**config.mk**
```make
export PLATFORM = asap7
export DESIGN_NAME = apb5_requester_arb
export DESIGN_NICKNAME = d
export VERILOG_FILES = /design/src/rtl/apb5_requester_arb.sv
export SDC_FILE = /design/constraint.sdc
export NUM_CORES = 1
export LEC_CHECK = 0
export ABC_AREA = 1
export BUFFER_PORTS_ARGS = -buffer_cell BUFx4_ASAP7_75t_R
export CORE_AREA = 1 1 17.1 17.3
export CORNER = BC
export DETAILED_ROUTE_END_ITERATION = 6
export DIE_AREA = 0 0 18.1 18.3
export PLACE_DENSITY_LB_ADDON = 0.3
export SLEW_MARGIN = 40
export SYNTH_ARGS = -nofsm -noshare
export SYNTH_HDL_FRONTEND = slang
export SYNTH_SLANG_ARGS = --single-unit
export TNS_END_PERCENT = 20
```
**constraint.sdc**
```tcl
# times in ps, capacitances in fF
create_clock -name clk -period 350 [get_ports clk]
set_input_delay 35 -clock clk [delete_from_list [all_inputs] [get_ports clk]]
set_output_delay 35 -clock clk [all_outputs]
set_load 2 [all_outputs]
```
**src/rtl/apb5_requester_arb.sv**
```systemverilog
// Round-robin arbiter sharing one APB5 requester port among NUM_REQ command ports.
// Sequences SETUP/ACCESS and routes each completion back to the issuing requester.
module apb5_requester_arb #(
    parameter int NUM_REQ         = 4,
    parameter int ADDR_WIDTH      = 12,
    parameter int DATA_WIDTH      = 32,
    parameter int USER_REQ_WIDTH  = 4,
    parameter int USER_DATA_WIDTH = 8,
    parameter int USER_RESP_WIDTH = 2
) (
    input  logic                                  clk,
    input  logic                                  rst,
    input  logic [NUM_REQ-1:0]                    req_valid,
    output logic [NUM_REQ-1:0]                    req_ready,
    input  logic [NUM_REQ-1:0]                    req_write,
    input  logic [NUM_REQ*ADDR_WIDTH-1:0]         req_addr,
    input  logic [NUM_REQ*DATA_WIDTH-1:0]         req_wdata,
    input  logic [NUM_REQ*(DATA_WIDTH/8)-1:0]     req_strb,
    input  logic [NUM_REQ*3-1:0]                  req_prot,
    input  logic [NUM_REQ-1:0]                    req_nse,
    input  logic [NUM_REQ*USER_REQ_WIDTH-1:0]     req_auser,
    input  logic [NUM_REQ*USER_DATA_WIDTH-1:0]    req_wuser,
    output logic [NUM_REQ-1:0]                    rsp_valid,
    output logic [DATA_WIDTH-1:0]                 rsp_rdata,
    output logic                                  rsp_slverr,
    output logic [USER_DATA_WIDTH-1:0]            rsp_ruser,
    output logic [USER_RESP_WIDTH-1:0]            rsp_buser,
    output logic                                  psel,
    output logic                                  penable,
    output logic                                  pwrite,
    output logic                                  pnse,
    output logic                                  pwakeup,
    output logic [ADDR_WIDTH-1:0]                 paddr,
    output logic [DATA_WIDTH-1:0]                 pwdata,
    output logic [DATA_WIDTH/8-1:0]               pstrb,
    output logic [2:0]                            pprot,
    output logic [USER_REQ_WIDTH-1:0]             pauser,
    output logic [USER_DATA_WIDTH-1:0]            pwuser,
    input  logic                                  pready,
    input  logic                                  pslverr,
    input  logic [DATA_WIDTH-1:0]                 prdata,
    input  logic [USER_DATA_WIDTH-1:0]            pruser,
    input  logic [USER_RESP_WIDTH-1:0]            pbuser
);
    localparam int STRB_WIDTH = DATA_WIDTH / 8;
    localparam int IDX_WIDTH  = (NUM_REQ > 1) ? $clog2(NUM_REQ) : 1;
    localparam logic [NUM_REQ-1:0] ONE = {{(NUM_REQ-1){1'b0}}, 1'b1};

    typedef enum logic [1:0] {IDLE, SETUP, ACCESS} state_t;

    state_t               state, state_next;
    logic [IDX_WIDTH-1:0] rr, owner, winner;
    logic                 found, grant_window, grant;
    int                   win_idx;

    // NOTE: every always_comb output gets a default first so no latch is inferred.
    always_comb begin
        winner = rr;
        found  = 1'b0;
        for (int i = 0; i < NUM_REQ; i++) begin
            if (!found && req_valid[(int'(rr) + i) % NUM_REQ]) begin
                winner = IDX_WIDTH'((int'(rr) + i) % NUM_REQ);
                found  = 1'b1;
            end
        end
    end

    assign win_idx      = int'(winner);
    assign grant_window = (state == IDLE) || ((state == ACCESS) && pready);
    assign grant        = !rst && grant_window && found;
    assign req_ready    = grant ? (ONE << winner) : '0;

    always_comb begin
        state_next = state;
        case (state)
            IDLE:    if (grant) state_next = SETUP;
            SETUP:   state_next = ACCESS;
            ACCESS:  if (pready) state_next = grant ? SETUP : IDLE;
            default: state_next = IDLE;
        endcase
    end

    // NOTE: all state below uses non-blocking assignments so every register samples pre-edge values.
    always_ff @(posedge clk) begin
        if (rst) begin
            state      <= IDLE;
            rr         <= '0;
            owner      <= '0;
            psel       <= 1'b0;
            penable    <= 1'b0;
            pwakeup    <= 1'b0;
            pwrite     <= 1'b0;
            pnse       <= 1'b0;
            paddr      <= '0;
            pwdata     <= '0;
            pstrb      <= '0;
            pprot      <= '0;
            pauser     <= '0;
            pwuser     <= '0;
            rsp_valid  <= '0;
            rsp_rdata  <= '0;
            rsp_slverr <= 1'b0;
            rsp_ruser  <= '0;
            rsp_buser  <= '0;
        end else begin
            state   <= state_next;
            psel    <= (state_next != IDLE);
            penable <= (state_next == ACCESS);
            pwakeup <= (state != IDLE) || (|req_valid);

            // Completion uses the owner and direction of the transfer now ending,
            // before a same-cycle grant overwrites them.
            rsp_valid <= '0;
            if ((state == ACCESS) && pready) begin
                rsp_valid  <= ONE << owner;
                rsp_rdata  <= pwrite ? '0 : prdata;
                rsp_ruser  <= pwrite ? '0 : pruser;
                rsp_slverr <= pslverr;
                rsp_buser  <= pbuser;
            end

            if (grant) begin
                rr     <= (winner == IDX_WIDTH'(NUM_REQ - 1)) ? '0 : winner + 1'b1;
                owner  <= winner;
                pwrite <= req_write[win_idx];
                pnse   <= req_nse[win_idx];
                paddr  <= req_addr[win_idx*ADDR_WIDTH +: ADDR_WIDTH];
                pprot  <= req_prot[win_idx*3 +: 3];
                pauser <= req_auser[win_idx*USER_REQ_WIDTH +: USER_REQ_WIDTH];
                pwdata <= req_write[win_idx] ? req_wdata[win_idx*DATA_WIDTH +: DATA_WIDTH] : '0;
                pstrb  <= req_write[win_idx] ? req_strb[win_idx*STRB_WIDTH +: STRB_WIDTH] : '0;
                pwuser <= req_write[win_idx] ? req_wuser[win_idx*USER_DATA_WIDTH +: USER_DATA_WIDTH] : '0;
            end
        end
    end

endmodule

```
# After elaboration in Yosys (flattened, before gate mapping)

Cells that the tools add are included.

Flip-flop bits (word level): 121
Bits of input ports: 310

Shifts and indexed selects: 8
Muxes and demuxes: 33
Add/subtract/negate cells: 4
Bitwise logic cells: 4
Reduce and logical (&&, ||, !) cells: 20
Eq/ne operators: 4
Multiply operators: 2
Magnitude comparators: 5

Operators with widths:

| operator              | number |
|---|---|
| $shiftx A128 B8 Y32   | 1 |
| $mux W32              | 2 |
| $shiftx A48 B7 Y12    | 1 |
| $shiftx A16 B5 Y4     | 2 |
| $shiftx A32 B6 Y8     | 1 |
| $mux W8               | 2 |
| $mux W1               | 14 |
| $bmux W1 S2           | 6 |
| $lt A3 B4 Y1 const B  | 3 |
| $mux W2               | 6 |
| $shiftx A12 B5 Y3     | 1 |
| $mul A2 B2 Y4 const B | 2 |
| $mux W4               | 2 |
| $reduce_or A2 Y1      | 4 |
| $shl A1 B2 Y4 const A | 2 |
| $eq A2 B2 Y1 const B  | 3 |
| $logic_and A1 B1 Y1   | 6 |
| $lt A2 B3 Y1 const B  | 2 |
| $pmux W2 S3           | 1 |
| $add A2 B1 Y2 const B | 2 |
| $add A2 B2 Y2 const B | 2 |
| $logic_not A1 Y1      | 4 |
| $reduce_bool A2 Y1    | 2 |
| $reduce_or A4 Y1      | 1 |
| other kinds (5)       | 8 |

# Depth between registers and ports, before layout

Word-level depth: 19
Mapped depth: 17
Depth with buffers taken out: 15

# Worst setup path after synthesis

Ideal clock, no wire load.

Path kind: reg2reg
Start: reg rr[0]
End: reg paddr[11]
Arrival: 297.6 ps
Setup slack: 38.5 ps
Required time: 336.1 ps
Library setup time: 13.9 ps
Stages on the path, launching flop included: 16
Cell sequence: DFFHQNx1 > BUFx6f > XOR2x2 > OAI21x1 > NAND2x2 > NOR3x2 > NAND2x2 > NOR2x1 > AOI21x1 > BUFx6f > INVx5 > BUFx2 > BUFx3 > AOI21x1 > NAND2x1 > AOI21x1

Cells in the longest elaborated chain, start to end: 14
Elaborated cells on any way between the ends: 30
Classes of those cells: 3 x add/sub; 1 x mul; 1 x shift; 18 x mux; 7 x reduce/logical

RTL lines:

| what                                                                     | RTL line | source |
|---|---|---|
| start, declared                                                          | 52       | `logic [IDX_WIDTH-1:0] rr, owner, winner;` |
| start signal, assigned                                                   | 123      | `rr <= (winner == IDX_WIDTH'(NUM_REQ - 1)) ? '0 : winner + 1'b1;` |
| $add A2 B1 Y2 / $bmux W1 S2 (equally long branches)                      | 61, 62   |  |
| $bmux W1 S2 / $mux W1 (equally long branches)                            | 61       | `if (!found && req_valid[(int'(rr) + i) % NUM_REQ]) begin` |
| $mux W1 (not written as such)                                            | 61       |  |
| $mux W1 (not written as such) / $logic_not A1 Y1 (equally long branches) | 61       |  |
| $logic_and A1 B1 Y1                                                      | 61       |  |
| $mux W1                                                                  | 61       |  |
| $logic_not A1 Y1                                                         | 61       |  |
| $logic_and A1 B1 Y1                                                      | 61       |  |
| $mux W1                                                                  | 61       |  |
| $logic_not A1 Y1                                                         | 61       |  |
| $logic_and A1 B1 Y1                                                      | 61       |  |
| $mux W2                                                                  | 61       |  |
| $mul A2 B2 Y4                                                            | 127      | `paddr <= req_addr[win_idx*ADDR_WIDTH +: ADDR_WIDTH];` |
| $shiftx A48 B7 Y12                                                       | 127      |  |
| end signal, assigned                                                     | 127      |  |
| end, declared                                                            | 33       | `output logic [ADDR_WIDTH-1:0] paddr,` |

Several ways; a longest one is shown, not always the timed one. The select of a mux whose other input is x is not followed.
A chain may end at the register's enable or synchronous reset.

# Worst setup path in the final report

Start: reg rr[0]
End: reg pwdata[19]

Cells in the longest elaborated chain, start to end: 15
Elaborated cells on any way between the ends: 32
Classes of those cells: 3 x add/sub; 1 x shift; 21 x mux; 7 x reduce/logical

RTL lines:

| what                                                                   | RTL line | source |
|---|---|---|
| parallel branches: the longest is 15 deep, another holds $add A2 B1 Y2 | --       |  |
| end signal, assigned                                                   | 130      | `pwdata <= req_write[win_idx] ? req_wdata[win_idx*DATA_WIDTH +: DATA_WIDTH] : '0;` |
| end, declared                                                          | 34       | `output logic [DATA_WIDTH-1:0] pwdata,` |

Several ways; the timed one is not identified. The select of a mux whose other input is x is not followed.

==> report_table.html <==
<table>
<tr><th>Metric</th><th>Value</th></tr>
<tr><th colspan="2">Route</th></tr>
<tr><td>Post-detailed-route DRC marker count</td><td>0</td></tr>
<tr><td>First drt pass iteration count</td><td>4</td></tr>
<tr><td>M4 Wirelength</td><td>607 um</td></tr>
<tr><td>Length of routed wiring on M2</td><td>roughly 1200 um</td></tr>
<tr><td>Routed vias</td><td>between 10000 and 15000</td></tr>
<tr><td>M3 wire len</td><td>1610 um</td></tr>
<tr><td>DR WL/cell</td><td>2.06 um</td></tr>
<tr><td>Routed wire length</td><td>3700 um</td></tr>
<tr><td>Starting DRT DRC Count</td><td>220</td></tr>
<tr><td>Number of antenna-violating nets in the routed design</td><td>0</td></tr>
<tr><td>Average via count per standard cell</td><td>between 6 and 7</td></tr>
<tr><th colspan="2">Cells and area</th></tr>
<tr><td>Share of final-layout standard cells stronger than drive strength 1</td><td>39.7%</td></tr>
<tr><td>Final cell area excluding filler cells</td><td>188 um^2</td></tr>
<tr><td>Number of nets in the layout</td><td>1970</td></tr>
<tr><td>Layout area overhead</td><td>45.3%</td></tr>
<tr><td>Count of inserted antenna diode cells</td><td>0</td></tr>
<tr><th colspan="2">Global route</th></tr>
<tr><td>Overall overflow remaining after global route</td><td>0</td></tr>
<tr><td>Number of global-route vias before repair</td><td>11200</td></tr>
<tr><td>Global-route wire length before repair</td><td>5670 um</td></tr>
<tr><td>GRT Total Usage</td><td>13.3%</td></tr>
<tr><td>Pin count of the biggest net entering global routing</td><td>between 70 and 80</td></tr>
<tr><th colspan="2">Worst setup path</th></tr>
<tr><td>Slowest cell on the critical path</td><td>DFFHQNx2_ASAP7_75t_R</td></tr>
<tr><td>Most Frequent Cell on Critical Path</td><td>NAND2x2_ASAP7_75t_R</td></tr>
<tr><td>Buffers plus inverters on the worst setup path</td><td>4</td></tr>
<tr><td>Critical Path Max Stage Delay</td><td>50 ps</td></tr>
<tr><td>Worst reg-to-reg path cell count</td><td>16</td></tr>
<tr><td>CP top delay family</td><td>simple AND/OR/NAND/NOR gates</td></tr>
<tr><td>Data arrival, critical path</td><td>419 ps</td></tr>
<tr><td>Worst Path Class, Setup</td><td>flip-flop to flip-flop</td></tr>
<tr><td>CP Max Fanout</td><td>58</td></tr>
<tr><td>Worst Setup End Kind</td><td>flip-flop</td></tr>
<tr><td>Startpoint kind of the worst setup timing path</td><td>flip-flop</td></tr>
<tr><td>Cells along the critical path</td><td>BUFx6f, XNOR2x2, NAND2x2, NAND2x2, BUFx3, NAND3x1, NAND2x1, NAND2x2, NAND2x2, BUFx3, BUFx6f, AND2x2, OAI21x1, NAND2x1, NAND2x1, AOI21x1</td></tr>
<tr><td>Critical Path RT</td><td>406 ps</td></tr>
<tr><td>WP depth</td><td>16</td></tr>
<tr><th colspan="2">Worst hold path</th></tr>
<tr><td>Hold crit path type</td><td>input port to flip-flop</td></tr>
<tr><td>Hold Crit Depth</td><td>4</td></tr>
<tr><th colspan="2">Clock network</th></tr>
<tr><td>CTS tree</td><td>done</td></tr>
<tr><td>Root Driver</td><td>BUFx4_ASAP7_75t_R</td></tr>
<tr><td>Clock-pin transition on the worst setup and hold timing paths</td><td>13 ps</td></tr>
<tr><td>Clock buffer depth</td><td>2</td></tr>
<tr><td>Insertion delay of the later-clocked pin in the worst-skew pair</td><td>between 60 and 70 ps</td></tr>
<tr><td>Clock buffer count from CTS</td><td>17</td></tr>
<tr><td>CTS H-Tree Depth</td><td>4</td></tr>
<tr><td>Number of clock sinks</td><td>120</td></tr>
<tr><th colspan="2">Synth</th></tr>
<tr><td>Post-synthesis share of cell area spent on full adders, half adders and majority gates</td><td>0%</td></tr>
<tr><td>Most common flop cell mapped by yosys</td><td>DFFHQNx1_ASAP7_75t_R</td></tr>
<tr><td>Largest family of logic cells by synthesized area</td><td>simple AND/OR/NAND/NOR gates</td></tr>
<tr><td>Leading cell types by count after synthesis</td><td>NAND2x1_ASAP7_75t_R (376), INVx1_ASAP7_75t_R (145), AOI21x1_ASAP7_75t_R (120), DFFHQNx1_ASAP7_75t_R (120), NOR2x1_ASAP7_75t_R (79)</td></tr>
<tr><td>Total standard cell area after synthesis</td><td>roughly 130 um^2</td></tr>
<tr><td>Library cell with the largest summed area after synthesis</td><td>DFFHQNx1_ASAP7_75t_R</td></tr>
<tr><td>Share of the synthesized area in the top cell type</td><td>27.0%</td></tr>
<tr><td>Async S/R FF share, synth</td><td>0%</td></tr>
<tr><td>Synthesized-area fraction occupied by xor and xnor cells</td><td>less than 1%</td></tr>
<tr><td>Post-synth cell types</td><td>23</td></tr>
<tr><td>Net Count, Synth</td><td>roughly 1500</td></tr>
<tr><td>Portion of the post-synthesis area used by sequential elements</td><td>27.0%</td></tr>
<tr><td>Leading cell types by total area after synthesis</td><td>DFFHQNx1_ASAP7_75t_R (27%), NAND2x1_ASAP7_75t_R (25%), AOI21x1_ASAP7_75t_R (11%), OAI21x1_ASAP7_75t_R (5.4%), NOR2x1_ASAP7_75t_R (5.3%)</td></tr>
<tr><td>Post-synthesis compound-gate area fraction</td><td>21.6%</td></tr>
<tr><td>Mean instance size in the synthesized netlist</td><td>around 0.11 um^2</td></tr>
<tr><td>Number of register bits inferred by synthesis</td><td>120</td></tr>
<tr><td>Cell with the most instances after synthesis</td><td>NAND2x1_ASAP7_75t_R</td></tr>
<tr><td>Yosys warning count</td><td>1</td></tr>
<tr><td>Synthesized-area fraction occupied by and/or/nand/nor cells</td><td>a little over 40%</td></tr>
<tr><td>Number of cells produced by synthesis</td><td>1191</td></tr>
<tr><th colspan="2">Die</th></tr>
<tr><td>Die W</td><td>around 18 um</td></tr>
<tr><td>Die height</td><td>18.3 um</td></tr>
<tr><td>Placeable core area</td><td>260 um^2</td></tr>
<tr><td>I/O pins</td><td>429</td></tr>
<tr><td>Full die area</td><td>between 300 and 400 um^2</td></tr>
<tr><td>Initial core utilization</td><td>49.9%</td></tr>
<tr><td># rows</td><td>60</td></tr>
<tr><th colspan="2">Placed design</th></tr>
<tr><td>Global placement routability congestion</td><td>about 0.6</td></tr>
<tr><td>Post-DP Area</td><td>174 um^2</td></tr>
<tr><td>Count of input and output buffers</td><td>428</td></tr>
<tr><td>Post-detail-place hpwl</td><td>2740 um</td></tr>
<tr><th colspan="2">Timing</th></tr>
<tr><td>Worst setup slack after layout</td><td>-12.8 ps</td></tr>
<tr><td>Final count of pins violating max slew</td><td>0</td></tr>
<tr><td>Worst slew pin tran</td><td>177 ps</td></tr>
<tr><td>Skew final</td><td>3.92 ps</td></tr>
<tr><td>Period Utilization, post-route</td><td>104%</td></tr>
<tr><td>Setup repair after global routing missed its margin</td><td>true</td></tr>
<tr><td>Highest Clock Rate</td><td>2.76 GHz</td></tr>
<tr><td>Worst slew margin</td><td>between 40 and 50%</td></tr>
<tr><td>Minimum clock period</td><td>363 ps</td></tr>
<tr><td>Final Hold Viols</td><td>0</td></tr>
<tr><td>Final setup violating endpoints</td><td>21</td></tr>
<tr><th colspan="2">Flow run</th></tr>
<tr><td>Max-cap violation count</td><td>0</td></tr>
<tr><th colspan="2">Outcome</th></tr>
<tr><td>Run status</td><td>complete, but fails checks</td></tr>
<tr><td>Violations in the final reports</td><td>setup timing</td></tr>
</table>
[logic make-up after synthesis]
group / Yosys count
simple gates: 590
compound gates: 245
buf+inv: 233
flops: 120
xor+xnor: 3
[final timing paths]
kind                                   start           end  slack (ps)
worst max-delay path                   rr[0]    pwdata[19]         -13
worst min-delay path            req_addr[42]      paddr[6]           3
worst max register to register         rr[0]    pwdata[19]         -13
worst min register to register      owner[1]  rsp_valid[0]          41
[state kept, by name, summed over array words and instances, names as in the netlist]
signal	cells
rsp_slverr	1
pwuser	8
pwdata	32
pprot	3
rsp_ruser	8
rsp_rdata	32
state	1
psel	1
pwakeup	1
penable	1
rsp_buser	2
rsp_valid	4
pwrite	1
rr	2
pnse	1
pstrb	4
pauser	4
paddr	12
owner	2
[per-layer routing]
layer,vias up,GRT usage (%),part of all wire [%]
M7,-,0,0
M6,0,0,0
M5,0,6.58,7.7
M4,248,7.82,16
M3,894,24.0,43
M2,5920,27.9,32
M1,4686,-,-
[metrics by stage]
step	util [%]	setup WS (ps)	hold WS (ps)	std cells	TNS [ps]
after floorplan	-	38.5	37.6	1191	0
after global placement	66.8	7.74	40.3	1681	0
after detailed placement	66.8	1.13	40.8	1681	0
after CTS	72.0	-7.77	1.36	1783	-27.3
after global routing	72.5	-12.4	0.825	1793	-46.3
final	72.5	-12.8	2.90	1793	-171
[tightest hold or removal path: stages]
cell and delay (ps):
BUFx2_ASAP7_75t_R 11, BUFx4_ASAP7_75t_R 17, AOI21x1_ASAP7_75t_R 7, NOR2x1_ASAP7_75t_R 6
[area by class of cell]
class | count | area (um^2)
tap | 120 | 3.50
clock inverter | 10 | 1.76
clock buffer | 22 | 4.83
fill | 1321 | 71.6
timing repair buffer | 535 | 54.5
multi-input combinational | 838 | 82.0
inverter | 148 | 6.62
sequential | 120 | 35.0
[placed cells by master, fill, tap and decap left out, types with 6 or more instances in the layout]
cell type and instances:
AND3x1_ASAP7_75t_R 64, OAI21x1_ASAP7_75t_R 60, BUFx2_ASAP7_75t_R 47, NAND2x1_ASAP7_75t_R 369
BUFx3_ASAP7_75t_R 41, NAND3x1_ASAP7_75t_R 6, BUFx6f_ASAP7_75t_R 17, DFFHQNx1_ASAP7_75t_R 119
AO21x1_ASAP7_75t_R 13, NOR2x2_ASAP7_75t_R 7, OA21x2_ASAP7_75t_R 10, AO32x1_ASAP7_75t_R 40
NOR2x1_ASAP7_75t_R 75, BUFx10_ASAP7_75t_R 16, BUFx4_ASAP7_75t_R 425, NAND2x2_ASAP7_75t_R 12
AND2x2_ASAP7_75t_R 54, AOI21x1_ASAP7_75t_R 120, INVx1_ASAP7_75t_R 142
[what timing repair did]
| action | CTS | global route |
|---|---|---|
| endpoints found under the setup margin | 4 | 48 |
| gates cloned | 3 | 0 |
| pin swaps | 11 | 7 |
| hold buffers | 47 | 0 |
| hold endpoints to repair | 47 | 0 |
| setup buffers | 20 | 10 |
| resized for setup | 24 | 9 |
Power is not shown: default switching activity piles up to over one toggle a cycle in this logic, so the estimate is an artifact.
